## src/rtl/addsub_pkg.sv

```systemverilog
`default_nettype none
// ============================================================================
// Module   : addsub_pkg
// Purpose  : Shared types, flag indices and flag derivation for addsub16.
// Revision : 1.0
// ============================================================================
package addsub_pkg;

  localparam int DEF_WIDTH = 16;

  localparam int FLAG_N = 3;
  localparam int FLAG_Z = 2;
  localparam int FLAG_C = 1;
  localparam int FLAG_V = 0;

  typedef enum logic [1:0] {
    SKID_EMPTY = 2'd0,
    SKID_ONE   = 2'd1,
    SKID_TWO   = 2'd2
  } skid_state_e;

  typedef struct packed {
    logic [DEF_WIDTH-1:0] s;
    logic [3:0]           flags;
  } result_t;

  // C is carry-out for add and borrow for subtract.
  function automatic logic [3:0] addsub_flags(
    input logic [DEF_WIDTH-1:0] a,
    input logic [DEF_WIDTH-1:0] b,
    input logic                 sub,
    input logic [DEF_WIDTH-1:0] s
  );
    logic [3:0] f;
    logic       am, bm, sm;
    f  = '0;
    am = a[DEF_WIDTH-1];
    bm = b[DEF_WIDTH-1];
    sm = s[DEF_WIDTH-1];
    f[FLAG_N] = sm;
    f[FLAG_Z] = (s == '0);
    f[FLAG_C] = sub ? (a < b) : (s < a);
    f[FLAG_V] = sub ? ((am != bm) && (sm != am)) : ((am == bm) && (sm != am));
    return f;
  endfunction

endpackage
`default_nettype wire

```

## src/rtl/addsub16_result_stage_if.sv

```systemverilog
`default_nettype none
// ============================================================================
// Module   : addsub16_result_stage_if
// Purpose  : Upstream/downstream handshake and counter bundle of the stage.
// Revision : 1.0
// ============================================================================
interface addsub16_result_stage_if #(
  parameter int WIDTH = 16,
  parameter int CNT_W = 16
);
  logic             in_valid;
  logic             in_ready;
  logic [WIDTH-1:0] in_a;
  logic [WIDTH-1:0] in_b;
  logic             in_sub;
  logic [WIDTH-1:0] in_s;
  logic             out_valid;
  logic             out_ready;
  logic [WIDTH-1:0] out_s;
  logic [3:0]       out_flags;
  logic             clr_cnt;
  logic [CNT_W-1:0] acc_cnt;

  modport master (
    output in_valid, in_a, in_b, in_sub, in_s, out_ready, clr_cnt,
    input  in_ready, out_valid, out_s, out_flags, acc_cnt
  );

  modport slave (
    input  in_valid, in_a, in_b, in_sub, in_s, out_ready, clr_cnt,
    output in_ready, out_valid, out_s, out_flags, acc_cnt
  );
endinterface
`default_nettype wire

```

## src/rtl/addsub_skid2.sv

```systemverilog
`default_nettype none
// ============================================================================
// Module   : addsub_skid2
// Purpose  : Generic 2-entry valid/ready skid buffer with registered ready.
// Revision : 1.0
// ============================================================================
module addsub_skid2
  import addsub_pkg::*;
#(
  parameter int DATA_W = 20
) (
  input  logic              clk,
  input  logic              rst_n,
  input  logic              in_valid,
  output logic              in_ready,
  input  logic [DATA_W-1:0] in_data,
  output logic              out_valid,
  input  logic              out_ready,
  output logic [DATA_W-1:0] out_data
);

  skid_state_e       state_q, state_d;
  logic [DATA_W-1:0] out_q, skid_q;
  logic              ready_q;
  logic              accept, pop;
  logic              load_out, load_skid, out_from_skid;

  assign accept    = in_valid & ready_q;
  assign pop       = out_valid & out_ready;
  assign out_valid = (state_q != SKID_EMPTY);
  assign in_ready  = ready_q;
  assign out_data  = out_q;

  always_comb begin
    state_d       = state_q;
    load_out      = 1'b0;
    load_skid     = 1'b0;
    out_from_skid = 1'b0;
    case (state_q)
      SKID_EMPTY: begin
        if (accept) begin
          load_out = 1'b1;
          state_d  = SKID_ONE;
        end
      end
      SKID_ONE: begin
        if (accept && pop) begin
          load_out = 1'b1;
        end else if (accept) begin
          load_skid = 1'b1;
          state_d   = SKID_TWO;
        end else if (pop) begin
          state_d = SKID_EMPTY;
        end
      end
      SKID_TWO: begin
        if (pop) begin
          out_from_skid = 1'b1;
          state_d       = SKID_ONE;
        end
      end
      default: state_d = SKID_EMPTY;
    endcase
  end

  // Ready is registered from the next state so out_ready never reaches in_ready.
  always_ff @(posedge clk or negedge rst_n) begin
    if (!rst_n) begin
      state_q <= SKID_EMPTY;
      ready_q <= 1'b1;
      out_q   <= '0;
      skid_q  <= '0;
    end else begin
      state_q <= state_d;
      ready_q <= (state_d != SKID_TWO);
      if (load_out) begin
        out_q <= in_data;
      end else if (out_from_skid) begin
        out_q <= skid_q;
      end
      if (load_skid) begin
        skid_q <= in_data;
      end
    end
  end

endmodule
`default_nettype wire

```

## src/rtl/addsub16_result_stage.sv

```systemverilog
`default_nettype none
// ============================================================================
// Module   : addsub16_result_stage
// Purpose  : Registers addsub16 results with N/Z/C/V flags behind a skid buffer.
// Revision : 1.0
// ============================================================================
module addsub16_result_stage
  import addsub_pkg::*;
#(
  parameter int WIDTH = DEF_WIDTH,
  parameter int CNT_W = 16
) (
  input  logic                     clk,
  input  logic                     rst_n,
  addsub16_result_stage_if.slave   bus
);

  localparam int REC_W = WIDTH + 4;

  result_t          in_rec;
  result_t          out_rec;
  logic             accept;
  logic [CNT_W-1:0] cnt_q;

  assign in_rec.s     = bus.in_s;
  assign in_rec.flags = addsub_flags(bus.in_a, bus.in_b, bus.in_sub, bus.in_s);

  addsub_skid2 #(
    .DATA_W (REC_W)
  ) u_skid (
    .clk       (clk),
    .rst_n     (rst_n),
    .in_valid  (bus.in_valid),
    .in_ready  (bus.in_ready),
    .in_data   (in_rec),
    .out_valid (bus.out_valid),
    .out_ready (bus.out_ready),
    .out_data  (out_rec)
  );

  assign bus.out_s     = out_rec.s;
  assign bus.out_flags = out_rec.flags;

  assign accept = bus.in_valid & bus.in_ready;

  // Clear wins over a coincident accept; that accept is not counted.
  always_ff @(posedge clk or negedge rst_n) begin
    if (!rst_n) begin
      cnt_q <= '0;
    end else if (bus.clr_cnt) begin
      cnt_q <= '0;
    end else if (accept) begin
      cnt_q <= cnt_q + CNT_W'(1);
    end
  end

  assign bus.acc_cnt = cnt_q;

endmodule
`default_nettype wire

```

## src/flat_wrapper.sv

```systemverilog
// flat-port wrapper written by rule: the top's interface ports become plain ports
module addsub16_result_stage_flat import addsub_pkg::*;
#(
  parameter int WIDTH = DEF_WIDTH,
  parameter int CNT_W = 16
)
  (clk, rst_n, bus_in_valid, bus_in_a, bus_in_b, bus_in_sub, bus_in_s, bus_out_ready, bus_clr_cnt, bus_in_ready, bus_out_valid, bus_out_s, bus_out_flags, bus_acc_cnt);
  addsub16_result_stage_if #(.WIDTH(WIDTH), .CNT_W(CNT_W)) bus_i ();
  input  logic clk;
  input  logic rst_n;
  input wire logic [$bits(bus_i.in_valid)-1:0] bus_in_valid;
  input wire logic [$bits(bus_i.in_a)-1:0] bus_in_a;
  input wire logic [$bits(bus_i.in_b)-1:0] bus_in_b;
  input wire logic [$bits(bus_i.in_sub)-1:0] bus_in_sub;
  input wire logic [$bits(bus_i.in_s)-1:0] bus_in_s;
  input wire logic [$bits(bus_i.out_ready)-1:0] bus_out_ready;
  input wire logic [$bits(bus_i.clr_cnt)-1:0] bus_clr_cnt;
  output wire logic [$bits(bus_i.in_ready)-1:0] bus_in_ready;
  output wire logic [$bits(bus_i.out_valid)-1:0] bus_out_valid;
  output wire logic [$bits(bus_i.out_s)-1:0] bus_out_s;
  output wire logic [$bits(bus_i.out_flags)-1:0] bus_out_flags;
  output wire logic [$bits(bus_i.acc_cnt)-1:0] bus_acc_cnt;
  assign bus_i.in_valid = bus_in_valid;
  assign bus_i.in_a = bus_in_a;
  assign bus_i.in_b = bus_in_b;
  assign bus_i.in_sub = bus_in_sub;
  assign bus_i.in_s = bus_in_s;
  assign bus_i.out_ready = bus_out_ready;
  assign bus_i.clr_cnt = bus_clr_cnt;
  assign bus_in_ready = bus_i.in_ready;
  assign bus_out_valid = bus_i.out_valid;
  assign bus_out_s = bus_i.out_s;
  assign bus_out_flags = bus_i.out_flags;
  assign bus_acc_cnt = bus_i.acc_cnt;
  addsub16_result_stage #(.WIDTH(WIDTH), .CNT_W(CNT_W)) u_core (.clk(clk), .rst_n(rst_n), .bus(bus_i));
endmodule
```

## config.mk

```make
export PLATFORM = asap7
export DESIGN_NAME = addsub16_result_stage_flat
export DESIGN_NICKNAME = d
export VERILOG_FILES = /design/src/rtl/addsub_pkg.sv /design/src/rtl/addsub16_result_stage_if.sv /design/src/rtl/addsub_skid2.sv /design/src/rtl/addsub16_result_stage.sv /design/src/flat_wrapper.sv
export SDC_FILE = /design/constraint.sdc
export NUM_CORES = 1
export LEC_CHECK = 0
export BUFFER_PORTS_ARGS = -buffer_cell BUFx2_ASAP7_75t_R
export CAP_MARGIN = 20
export CORE_MARGIN = 1.2
export CORE_UTILIZATION = 55
export CORNER = BC
export DETAILED_ROUTE_END_ITERATION = 8
export GPL_TIMING_DRIVEN = 0
export PLACE_DENSITY = 0.82
export SLEW_MARGIN = 20
export SYNTH_ARGS = -nofsm -noshare
export SYNTH_HDL_FRONTEND = slang
export SYNTH_SLANG_ARGS = --single-unit
```

## constraint.sdc

```tcl
# times in ps, capacitances in fF
create_clock -name clk -period 310 [get_ports clk]
set_input_delay 93 -clock clk [delete_from_list [all_inputs] [get_ports clk]]
set_output_delay 93 -clock clk [all_outputs]
set_load 1 [all_outputs]
```

==> impl_metrics.tcl, run 1 <==
set metrics [dict create \
    synthAdderAreaFrac_pct 0.504 \
    fmax_mhz 3890 \
    multi_input_area_um2 25.4 \
    vias 4023 \
    hp-class "flip-flop to flip-flop" \
    rsz0062_at_grt "false" \
    drive_gt1_share_pct 34.9 \
    drv_slew 0 \
    synth_xor_area_share_pct 5.58 \
    synth_cells 386 \
    routed_wl_mm 1.07 \
    first_global_vias 3964 \
    fin_crit_ps 257 \
    area_growth_pct 24.8 \
    finalNetCount 596 \
    fin_skew_ps 3.31 \
    synth_compound_area_share_pct 24.2 \
    fp-row-count 35 \
    max-slew-margin-rel_pct 40.8 \
    die-height_um 12.1 \
    wl_m4_um 130 \
    power.density_nw_per_um2 17000 \
    required_ps 342 \
    cpPeakStageDelay_ps 53 \
    wl_m3_um 536 \
    worst-setup-path-type "flip-flop to flip-flop" \
    regArea_um2 21.6 \
    leakagePower_nw 30.1 \
    grt_usage_pct 8.94 \
    cts_buffers 9 \
    synthSimpleGateAreaFrac_pct 18.5 \
    start_util_pct 57.0 \
    crit_path_cell_trace "OR4x2, OR4x2, OR5x1, OR4x2, XNOR2x1, AND2x4" \
    clock_latency_ps 44 \
    root_buffer "BUFx2" \
    synth_comb_area_leader "compound AO/OA/AOI/OAI gates" \
    maxCapViolCount 0 \
    cts_resized 0 \
    grt_max_degree 58 \
    drcViolationCount 0 \
    min_period_over_period_pct 82.9 \
    io_buffer_count 89 \
    antenna_cells 0 \
    ir_worst_vdd_mv 4.05 \
    ant_nets 0 \
    die_w_um 12.1 \
    postCtsHoldBufs 0 \
    hpwl_um 858 \
    yosys_register_bits 57 \
    coreArea_um2 91.3 \
    finalCoreUtilization_pct 71.1 \
    yosysWarnings 1 \
    cpMaxStageDelayCell "DFFASRHQNx1" \
    start_kind "flip-flop" \
    cp_common_cell "OR4x2" \
    critPathCaptureType "flip-flop" \
    wl_m2_um 353 \
    clkTransAtPathRegs_ps 22 \
    overflow 0 \
    routed_via_density 6.52 \
    cpLargestDelayFamily "simple AND/OR/NAND/NOR gates" \
    cts_setup_buffers 0 \
    grt_first_pass_wirelength_mm 1.75 \
    htree_levels 3 \
    hold_viol_final 0 \
    clockBufferDepth 2 \
    io_pins 92 \
    synth.distinct_cells 40 \
    setup_tns_ps 0 \
    fillerInstances 509 \
    wl_per_cell_um 1.73 \
    firstDrtPassIters 4 \
    outcome "complete, no violations" \
    die-area_um2 147 \
    finalSetupViolCount 0 \
    yosysSeqAreaShare_pct 41.5 \
    syn_area_um2 52.0 \
    cts_tree "built" \
    critPathMaxFanout 7 \
    routabilityCongestion 0.536 \
    avgSynthCellArea_um2 0.135 \
    tightest_slew_ps 190 \
    worstPathArrival_ps 289 \
    drt_iter0_drc 116 \
    clock_sinks 57 \
    crit_buf_inv 0 \
]
-- metrics by stage --
| stage | setup slack [ps] | instance area (µm²) | total power, W | std cells | hold slack (ps) |
|---|---|---|---|---|---|
| finish | 53.0 | 64.9 | 0.00110 | 617 | 47.8 |
| global route | 48.8 | 64.9 | 0.00114 | 617 | 49.1 |
| global placement | 32.6 | 63.0 | 0.000852 | 601 | 47.3 |
| detailed placement | 30.8 | 63.0 | 0.000861 | 601 | 47.6 |
| floorplan | 54.1 | 54.5 | 0.000736 | 442 | 46.1 |
| CTS | 53.8 | 64.9 | 0.00110 | 617 | 47.8 |
-- final timing paths --
check / start / to / slack, ps / depth (start not counted)
setup / recovery: u_core.bus.acc_cnt[2]$_DFFE_PN0P_ / u_core.bus.acc_cnt[15]$_DFFE_PN0P_ / 53 / 6
hold / removal: u_core.u_skid.skid_q[17]$_DFFE_PN0P_ / u_core.u_skid.skid_q[17]$_DFFE_PN0P_ / 48 / 2
setup reg to reg: u_core.bus.acc_cnt[2]$_DFFE_PN0P_ / u_core.bus.acc_cnt[15]$_DFFE_PN0P_ / 53 / 6
hold reg to reg: u_core.u_skid.skid_q[17]$_DFFE_PN0P_ / u_core.u_skid.skid_q[17]$_DFFE_PN0P_ / 48 / 2
max in group asynchronous: rst_n / u_core.u_skid.in_ready$_DFF_PN1_ / 157 / 1
min in group asynchronous: rst_n / u_core.bus.acc_cnt[15]$_DFFE_PN0P_ / 82 / 1
-- cell families (layout without fill, tap and decap cells) --
logic type	Yosys count	after routing
AND/OR/NAND/NOR	105	105
buffers and inverters	105	210
AO/OA/AOI/OAI	98	98
flip-flops	57	57
XOR/XNOR	18	18
adder cells (fa/ha/maj)	2	2
other	1	57
-- Yosys cell counts --
cell type	instances	area share, %
AO22x1	4	1.0
AO31x2	4	1.8
AO222x2	1	0.34
AND2x2	5	0.84
OR4x1	4	0.78
TIEHIx1	1	0.084
NAND2x1	26	4.4
OAI21x1	3	0.67
OR3x2	1	0.20
NOR2x1	29	4.9
XNOR2x1	1	0.34
OA211x2	8	1.8
AND2x4	1	0.28
AO21x1	26	4.4
AOI221x1	2	0.78
AOI22x1	2	0.56
BUFx2	15	2.1
AO221x1	22	6.2
XNOR2x2	9	2.8
OAI22x1	1	0.28
OR5x1	3	0.67
AND4x1	2	0.39
OA21x2	13	2.5
AO32x1	1	0.22
AOI21x1	3	0.67
OR2x4	1	0.22
INVx1	90	7.6
DFFASRHQNx1	57	42
OA31x2	1	0.42
OA221x2	1	0.45
NAND3x1	1	0.31
MAJx2	2	0.50
OR2x2	7	1.2
AO211x2	2	0.90
XOR2x2	8	2.5
OA222x2	1	0.34
OA22x2	3	0.84
OR4x2	3	0.67
OR3x1	8	1.3
AND3x1	14	2.4
-- power breakdown --
part           internal (W)  total (W)  switching, W  leakage (nW)
sequential         0.000375   0.000436     0.0000605          6.37
clock              0.000143   0.000249      0.000106          1.57
combinational      0.000219   0.000416      0.000197          22.2
total              0.000737    0.00110      0.000364          30.1
-- final cells by class --
type	instances	share of cell area [%]
multi-input cells	223	39.0
flip-flops and latches	57	33.3
repair buffers	89	9.99
inverters	90	6.06
tie cells	57	3.84
well taps	70	3.14
clock buffers	14	2.72
plain buffers	15	1.68
clock inverters	2	0.247
-- flip-flops by register name, indices dropped and copies added, names as in the netlist --
register and flops:
u_core.u_skid.in_ready 1, u_core.u_skid.out_data 19, u_core.u_skid.skid_q 19, u_core.u_skid.state_q 2, u_core.bus.acc_cnt 16
-- cell usage in the layout (no fill, tap or decap), types with 2 or more instances in the layout --
cell,n
OA211x2,8
OR5x1,3
DFFASRHQNx1,57
AND3x1,14
AO211x2,2
BUFx2,113
OR4x1,4
OAI21x1,3
BUFx12,4
AND2x2,5
XNOR2x2,9
NAND2x1,26
TIEHIx1,57
OA21x2,13
AOI221x1,2
AOI22x1,2
OA22x2,3
AO21x1,26
OR4x2,3
INVx1,90
NOR2x1,29
AOI21x1,3
AO22x1,4
AND4x1,2
OR3x1,8
OR2x2,7
AO221x1,22
MAJx2,2
XOR2x2,8
AO31x2,4
-- per-layer routing --
metal / vias to the layer above / part of all wire (%) / GRT usage (%)
M1: 1543 / - / -
M2: 2164 / 33 / 18.5
M3: 271 / 50 / 18.6
M4: 45 / 12 / 3.02
M5: 0 / 4.3 / 3.53
M6: 0 / 0 / 0
M7: - / 0 / 0
-- worst register-to-register path: cells and delay by family (launching register included) --
family / cells / stage delay (ps)
xor+xnor: 1 / 11
simple gates: 5 / 180
flops: 1 / 53
(Power assumes the default switching activity.)
==> run 2: changes to the inputs <==
--- a/config.mk
+++ b/config.mk
@@ -8,11 +8,11 @@
 export BUFFER_PORTS_ARGS = -buffer_cell BUFx2_ASAP7_75t_R
 export CAP_MARGIN = 20
 export CORE_MARGIN = 1.2
-export CORE_UTILIZATION = 55
+export CORE_UTILIZATION = 50
 export CORNER = BC
 export DETAILED_ROUTE_END_ITERATION = 8
 export GPL_TIMING_DRIVEN = 0
-export PLACE_DENSITY = 0.82
+export PLACE_DENSITY = 0.78
 export SLEW_MARGIN = 20
 export SYNTH_ARGS = -nofsm -noshare
 export SYNTH_HDL_FRONTEND = slang
==> constraint.sdc (replaced) <==
# times in ps, capacitances in fF
create_clock -name clk -period 230 [get_ports clk]
set_input_delay 69 -clock clk [delete_from_list [all_inputs] [get_ports clk]]
set_output_delay 69 -clock clk [all_outputs]
set_load 1 [all_outputs]
==> run 2 against run 1 <==
The flow now finishes with violations (negative setup slack); first-iteration DRC count increased by 28%; clock-buffer cell count grew 2; combinational power grew 35%; design area rose by 0.67%; non-clock buffer count grew 4; largest cell class unchanged; critical path depth unchanged; power up 34%; sequential cell count stayed put; largest power group unchanged; sequential share of layout area fell by 0.22 points.
==> impl_metrics.tcl, run 2 (synthesis results as in run 1) <==
set metrics [dict create \
    outcome "finished with violations" \
    violations "negative setup slack" \
    critPathMaxFanout 5 \
    maxCapViolCount 0 \
    die_w_um 12.6 \
    tightest_slew_ps 188 \
    hold_viol_final 0 \
    ir_worst_vdd_mv 6.74 \
    die-height_um 12.6 \
    power.share.clock_pct 21.8 \
    first_global_vias 3900 \
    grt_usage_pct 8.47 \
    area_growth_pct 25.6 \
    final_cells 625 \
    postCtsHoldBufs 0 \
    leakagePower_nw 30.8 \
    p_sw_w 0.000481 \
    dp_cells 605 \
    power.density_nw_per_um2 22500 \
    antenna_cells 0 \
    drt_iter0_drc 148 \
    p_sw_share_pct 32.7 \
    worst-setup-path-type "flip-flop to flip-flop" \
    mostFrequentLayoutCells "BUFx2 (112), INVx1 (90), DFFASRHQNx1 (57), TIEHIx1 (57), NOR2x1 (29)" \
    coreArea_um2 101 \
    fmax_mhz 4280 \
    wl_per_cell_um 1.73 \
    finalWorstSetupSlack_ps -3.57 \
    clockBufferDepth 2 \
    min_period_over_period_pct 102 \
    vias 3991 \
    ant_nets 0 \
    hp-class "input port to flip-flop" \
    finalCoreUtilization_pct 64.5 \
    critPathCaptureType "flip-flop" \
    root_buffer "BUFx2" \
    io_buffer_count 89 \
    drcViolationCount 0 \
    start_kind "flip-flop" \
    grt_first_pass_wirelength_mm 1.78 \
    finalHoldWorstSlack_ps 29.7 \
    clock_latency_ps 45 \
    fillerInstances 579 \
    start_util_pct 51.3 \
    power_frac_seq_pct 40.0 \
    fin_crit_ps 234 \
    clock_sinks 57 \
    cts_buffers 9 \
    max-slew-margin-rel_pct 41.1 \
    die-area_um2 159 \
    fp-row-count 37 \
    fin_skew_ps 3.58 \
    overflow 0 \
    firstDrtPassIters 4 \
    regArea_um2 21.6 \
    routabilityCongestion 0.528 \
    required_ps 261 \
    grt_max_degree 58 \
    share_comb_of_total_power_pct 38.2 \
    mostFrequentLayoutCell "BUFx2" \
    p_int_w 0.000990 \
    rsz0062_at_grt "true" \
    routed_wl_mm 1.08 \
    finalNetCount 600 \
    htree_levels 3 \
    multi_input_area_um2 25.4 \
    wl_m3_um 541 \
    clkTransAtPathRegs_ps 20 \
    hpwl_um 858 \
    wl_m4_um 125 \
    drive_gt1_share_pct 35.4 \
    io_pins 92 \
    worstPathArrival_ps 265 \
    routed_via_density 6.39 \
    drv_slew 0 \
    cts_tree "built" \
    wl_m2_um 378 \
    finalSetupViolCount 1 \
]
==> run 2: layer usage <==
layer	up-vias	track usage [%]	share of wire, %
M3	270	17.7	50
M4	47	2.90	12
M6	0	0	0
M5	2	3.19	3.3
M7	-	0	0
M2	2122	17.6	35
M1	1550	-	-
==> run 2: final cells by class <==
| cell class | instances | share of cell area (%) |
|---|---|---|
| Tap cell | 74 | 3.30 |
| Tie cell | 57 | 3.81 |
| Sequential cell | 57 | 33.1 |
| Clock buffer | 16 | 2.83 |
| Inverter | 90 | 6.02 |
| Buffer | 13 | 1.47 |
| Timing Repair Buffer | 95 | 10.7 |
| Multi-Input combinational cell | 223 | 38.8 |
==> run 2: power groups by stage <==
stage	clock, W	combinational (W)	sequential, W
final	0.000321	0.000562	0.000588
after global routing	0.000338	0.000591	0.000596
after CTS	0.000324	0.000565	0.000589
after detailed placement	0	0.000561	0.000600
after global placement	0	0.000553	0.000597
after floorplan	0	0.000404	0.000589
==> run 2: per-stage QoR <==
step / total power (W) / worst slack (ps) / TNS, ps / instance area [µm²]
after global routing: 0.00153 / -7.51 / -9.87 / 65.4
after detailed placement: 0.00116 / -24.2 / -461 / 63.1
final: 0.00147 / -3.57 / -3.57 / 65.4
after global placement: 0.00115 / -23.1 / -461 / 63.1
after floorplan: 0.000993 / -10.4 / -14.8 / 54.5
after CTS: 0.00148 / -4.32 / -4.32 / 65.4
==> run 2: path summary, 6_finish.rpt <==
| kind | depth (start not counted) | endpoint | slack, ps | from |
|---|---|---|---|---|
| max in group asynchronous | 1 | u_core.u_skid.in_ready$_DFF_PN1_ | 103 | rst_n |
| min reg2reg | 2 | u_core.u_skid.skid_q[11]$_DFFE_PN0P_ | 48 | u_core.u_skid.skid_q[11]$_DFFE_PN0P_ |
| min in group asynchronous | 1 | u_core.bus.acc_cnt[15]$_DFFE_PN0P_ | 57 | rst_n |
| min | 2 | u_core.bus.acc_cnt[10]$_DFFE_PN0P_ | 30 | bus_clr_cnt |
| max reg2reg | 6 | u_core.bus.acc_cnt[15]$_DFFE_PN0P_ | -4 | u_core.bus.acc_cnt[1]$_DFFE_PN0P_ |
| max | 6 | u_core.bus.acc_cnt[15]$_DFFE_PN0P_ | -4 | u_core.bus.acc_cnt[1]$_DFFE_PN0P_ |
==> run 2: what timing repair did <==
item,CTS,global route
setup buffers,6,0
endpoints found under the setup margin,19,12
resized for setup,0,1
cloned,0,0
pin swaps,4,3
==> run 2: worst max-delay path, cell delays in order (launching register included) <==
cell,delay [ps]
DFFASRHQNx1,49
OR4x2,33
OR4x2,33
OR5x1,43
OR4x2,36
XNOR2x1,11
AND2x4,15
==> run 3: changes to the inputs <==
--- a/config.mk
+++ b/config.mk
@@ -8,11 +8,12 @@
 export BUFFER_PORTS_ARGS = -buffer_cell BUFx2_ASAP7_75t_R
 export CAP_MARGIN = 20
 export CORE_MARGIN = 1.2
-export CORE_UTILIZATION = 50
+export CORE_UTILIZATION = 51
 export CORNER = BC
+export CTS_BUF_LIST = BUFx8_ASAP7_75t_R
 export DETAILED_ROUTE_END_ITERATION = 8
 export GPL_TIMING_DRIVEN = 0
-export PLACE_DENSITY = 0.78
+export PLACE_DENSITY = 0.8
 export SLEW_MARGIN = 20
 export SYNTH_ARGS = -nofsm -noshare
 export SYNTH_HDL_FRONTEND = slang
==> run 3 against run 2 <==
The run still ends with negative setup slack unresolved; non-clock buffer count rose by 2; first-iteration DRC count fell by 17%; sequential share of layout area fell by 0.26 points; register-to-register slack improved by 2 ps; critical endpoint unchanged; largest power group unchanged.
==> impl_metrics.tcl, run 3 (synthesis results as in run 1) <==
set metrics [dict create \
    finalSetupViolCount 1 \
    r2r_start "u_core.bus.acc_cnt[0]$_DFFE_PN0P_" \
    routed_via_density 6.42 \
    hp-class "input port to flip-flop" \
    wl_per_cell_um 1.76 \
    drt_iter0_drc 123 \
    finalNetCount 602 \
    io_pins 92 \
    rsz0062_at_grt "true" \
    min_from "bus_clr_cnt" \
    worstPathArrival_ps 257 \
    finalHoldWorstSlack_ps 38.5 \
    final_cells 624 \
    worst-setup-path-type "flip-flop to flip-flop" \
    dp_cells 603 \
    maxCapViolCount 0 \
    grt_max_degree 58 \
    rr_worst_depth 6 \
    fmax_mhz 4310 \
    io_buffer_count 89 \
    htree_levels 3 \
    drv_slew 0 \
    pre_cts_ws_ps -25.4 \
    coreArea_um2 97.6 \
    finalWorstSetupSlack_ps -1.85 \
    firstDrtPassIters 4 \
    outcome "finished with violations" \
    grt_first_pass_wirelength_mm 1.76 \
    highest_layer "M5" \
    wl_m4_um 145 \
    routed_wl_mm 1.10 \
    clockBufferDepth 2 \
    first_global_vias 3759 \
    die_w_um 12.5 \
    min_period_over_period_pct 101 \
    setup_tns_ps -1.85 \
    clkTransAtPathRegs_ps 10 \
    routabilityCongestion 0.540 \
    wl_m3_um 551 \
    grt_usage_pct 8.82 \
    wl_m2_um 363 \
    fp-row-count 36 \
    overflow 0 \
    fin_skew_ps 1.88 \
    required_ps 255 \
    start_util_pct 53.3 \
    drcViolationCount 0 \
    r2r_setup_slack_ps -2 \
    whs_endpoint "u_core.bus.acc_cnt[10]$_DFFE_PN0P_" \
    ant_nets 0 \
    die-area_um2 156 \
    finalCoreUtilization_pct 67.5 \
    start_kind "flip-flop" \
    critPathCaptureType "flip-flop" \
    critPathMaxFanout 4 \
    postCtsHoldBufs 0 \
    mostFrequentLayoutCell "BUFx2" \
    violations "negative setup slack" \
    die-height_um 12.5 \
    root_buffer "BUFx8" \
    cts_buffers 9 \
    drive_gt1_share_pct 35.5 \
    fin_crit_ps 232 \
    whs_path_depth 2 \
    area_growth_pct 26.6 \
    mostFrequentLayoutCells "BUFx2 (102), INVx1 (90), DFFASRHQNx1 (57), TIEHIx1 (57), NOR2x1 (29)" \
    power.density_nw_per_um2 23200 \
    clock_latency_ps 39 \
    cts_tree "built" \
    max-slew-margin-rel_pct 33.5 \
    vias 4003 \
    antenna_cells 0 \
    ir_worst_vdd_mv 6.82 \
    hpwl_um 863 \
    r2r_end "u_core.bus.acc_cnt[15]$_DFFE_PN0P_" \
    tightest_slew_ps 213 \
    hold_viol_final 0 \
    leakagePower_nw 31.5 \
    clock_sinks 57 \
]
-- run 3: changes by cell type in the layout (fill, tap and decap cells not counted), sizes merged --
cell,delta
INV,+3
BUF,-2
-- run 3: cell type report --
class	instances	area, µm²
multi-input combinational	223	25.4
sequential	57	21.6
clock buffer	12	2.10
inverter	90	3.94
fill	557	31.7
timing repair buffer	96	7.10
tap	72	2.10
clock inverter	3	0.175
buffer	14	1.04
tie	57	2.49
-- run 3: power by group --
group | leakage [nW] | total [W] | internal, W | switching [W]
clock | 1.92 | 0.000378 | 0.000238 | 0.000140
combinational | 23.2 | 0.000562 | 0.000297 | 0.000265
sequential | 6.37 | 0.000591 | 0.000510 | 0.0000806
-- run 3: through the flow --
stage                     cell area [µm²]  power [W]
after global placement               63.1    0.00115
after CTS                            65.8    0.00154
after floorplan                      54.5   0.000993
after detailed placement             63.1    0.00116
after global routing                 65.9    0.00158
final                                65.9    0.00153
-- run 3: metal layers --
metal	vias to the layer above	track usage, %
M7	-	0
M4	44	3.34
M3	292	18.5
M6	0	0
M2	2114	18.5
M1	1553	-
M5	0	2.66
-- run 3: worst max path at each step --
| stage | from | end | slack, ps | depth (start not counted) |
|---|---|---|---|---|
| 2_1_floorplan | u_core.bus.acc_cnt[2]$_DFFE_PN0P_ | u_core.bus.acc_cnt[15]$_DFFE_PN0P_ | -10 | 6 |
| 6_report | u_core.bus.acc_cnt[0]$_DFFE_PN0P_ | u_core.bus.acc_cnt[15]$_DFFE_PN0P_ | -2 | 6 |
| 3_3_place_gp | bus_in_valid | u_core.bus.acc_cnt[15]$_DFFE_PN0P_ | -23 | 7 |
| 3_5_place_dp | bus_in_valid | u_core.bus.acc_cnt[15]$_DFFE_PN0P_ | -25 | 7 |
| 5_1_grt | u_core.bus.acc_cnt[0]$_DFFE_PN0P_ | u_core.bus.acc_cnt[15]$_DFFE_PN0P_ | -7 | 6 |
| 4_1_cts | u_core.bus.acc_cnt[3]$_DFFE_PN0P_ | u_core.bus.acc_cnt[15]$_DFFE_PN0P_ | -2 | 6 |
-- run 3: critical path, stage by stage, from the launching register on --
cell         delay (ps)
DFFASRHQNx1          43
OR4x2                36
OR4x2                34
OR5x1                41
OR4x2                37
XNOR2x1              11
AND2x4               15
-- run 3: what timing repair did --
item / CTS / global route
hold endpoints to repair: 0 / 0
setup endpoints to repair: 13 / 12
gates resized for setup: 0 / 1
gates cloned: 0 / 0
pin swaps: 2 / 3
setup buffers: 6 / 1
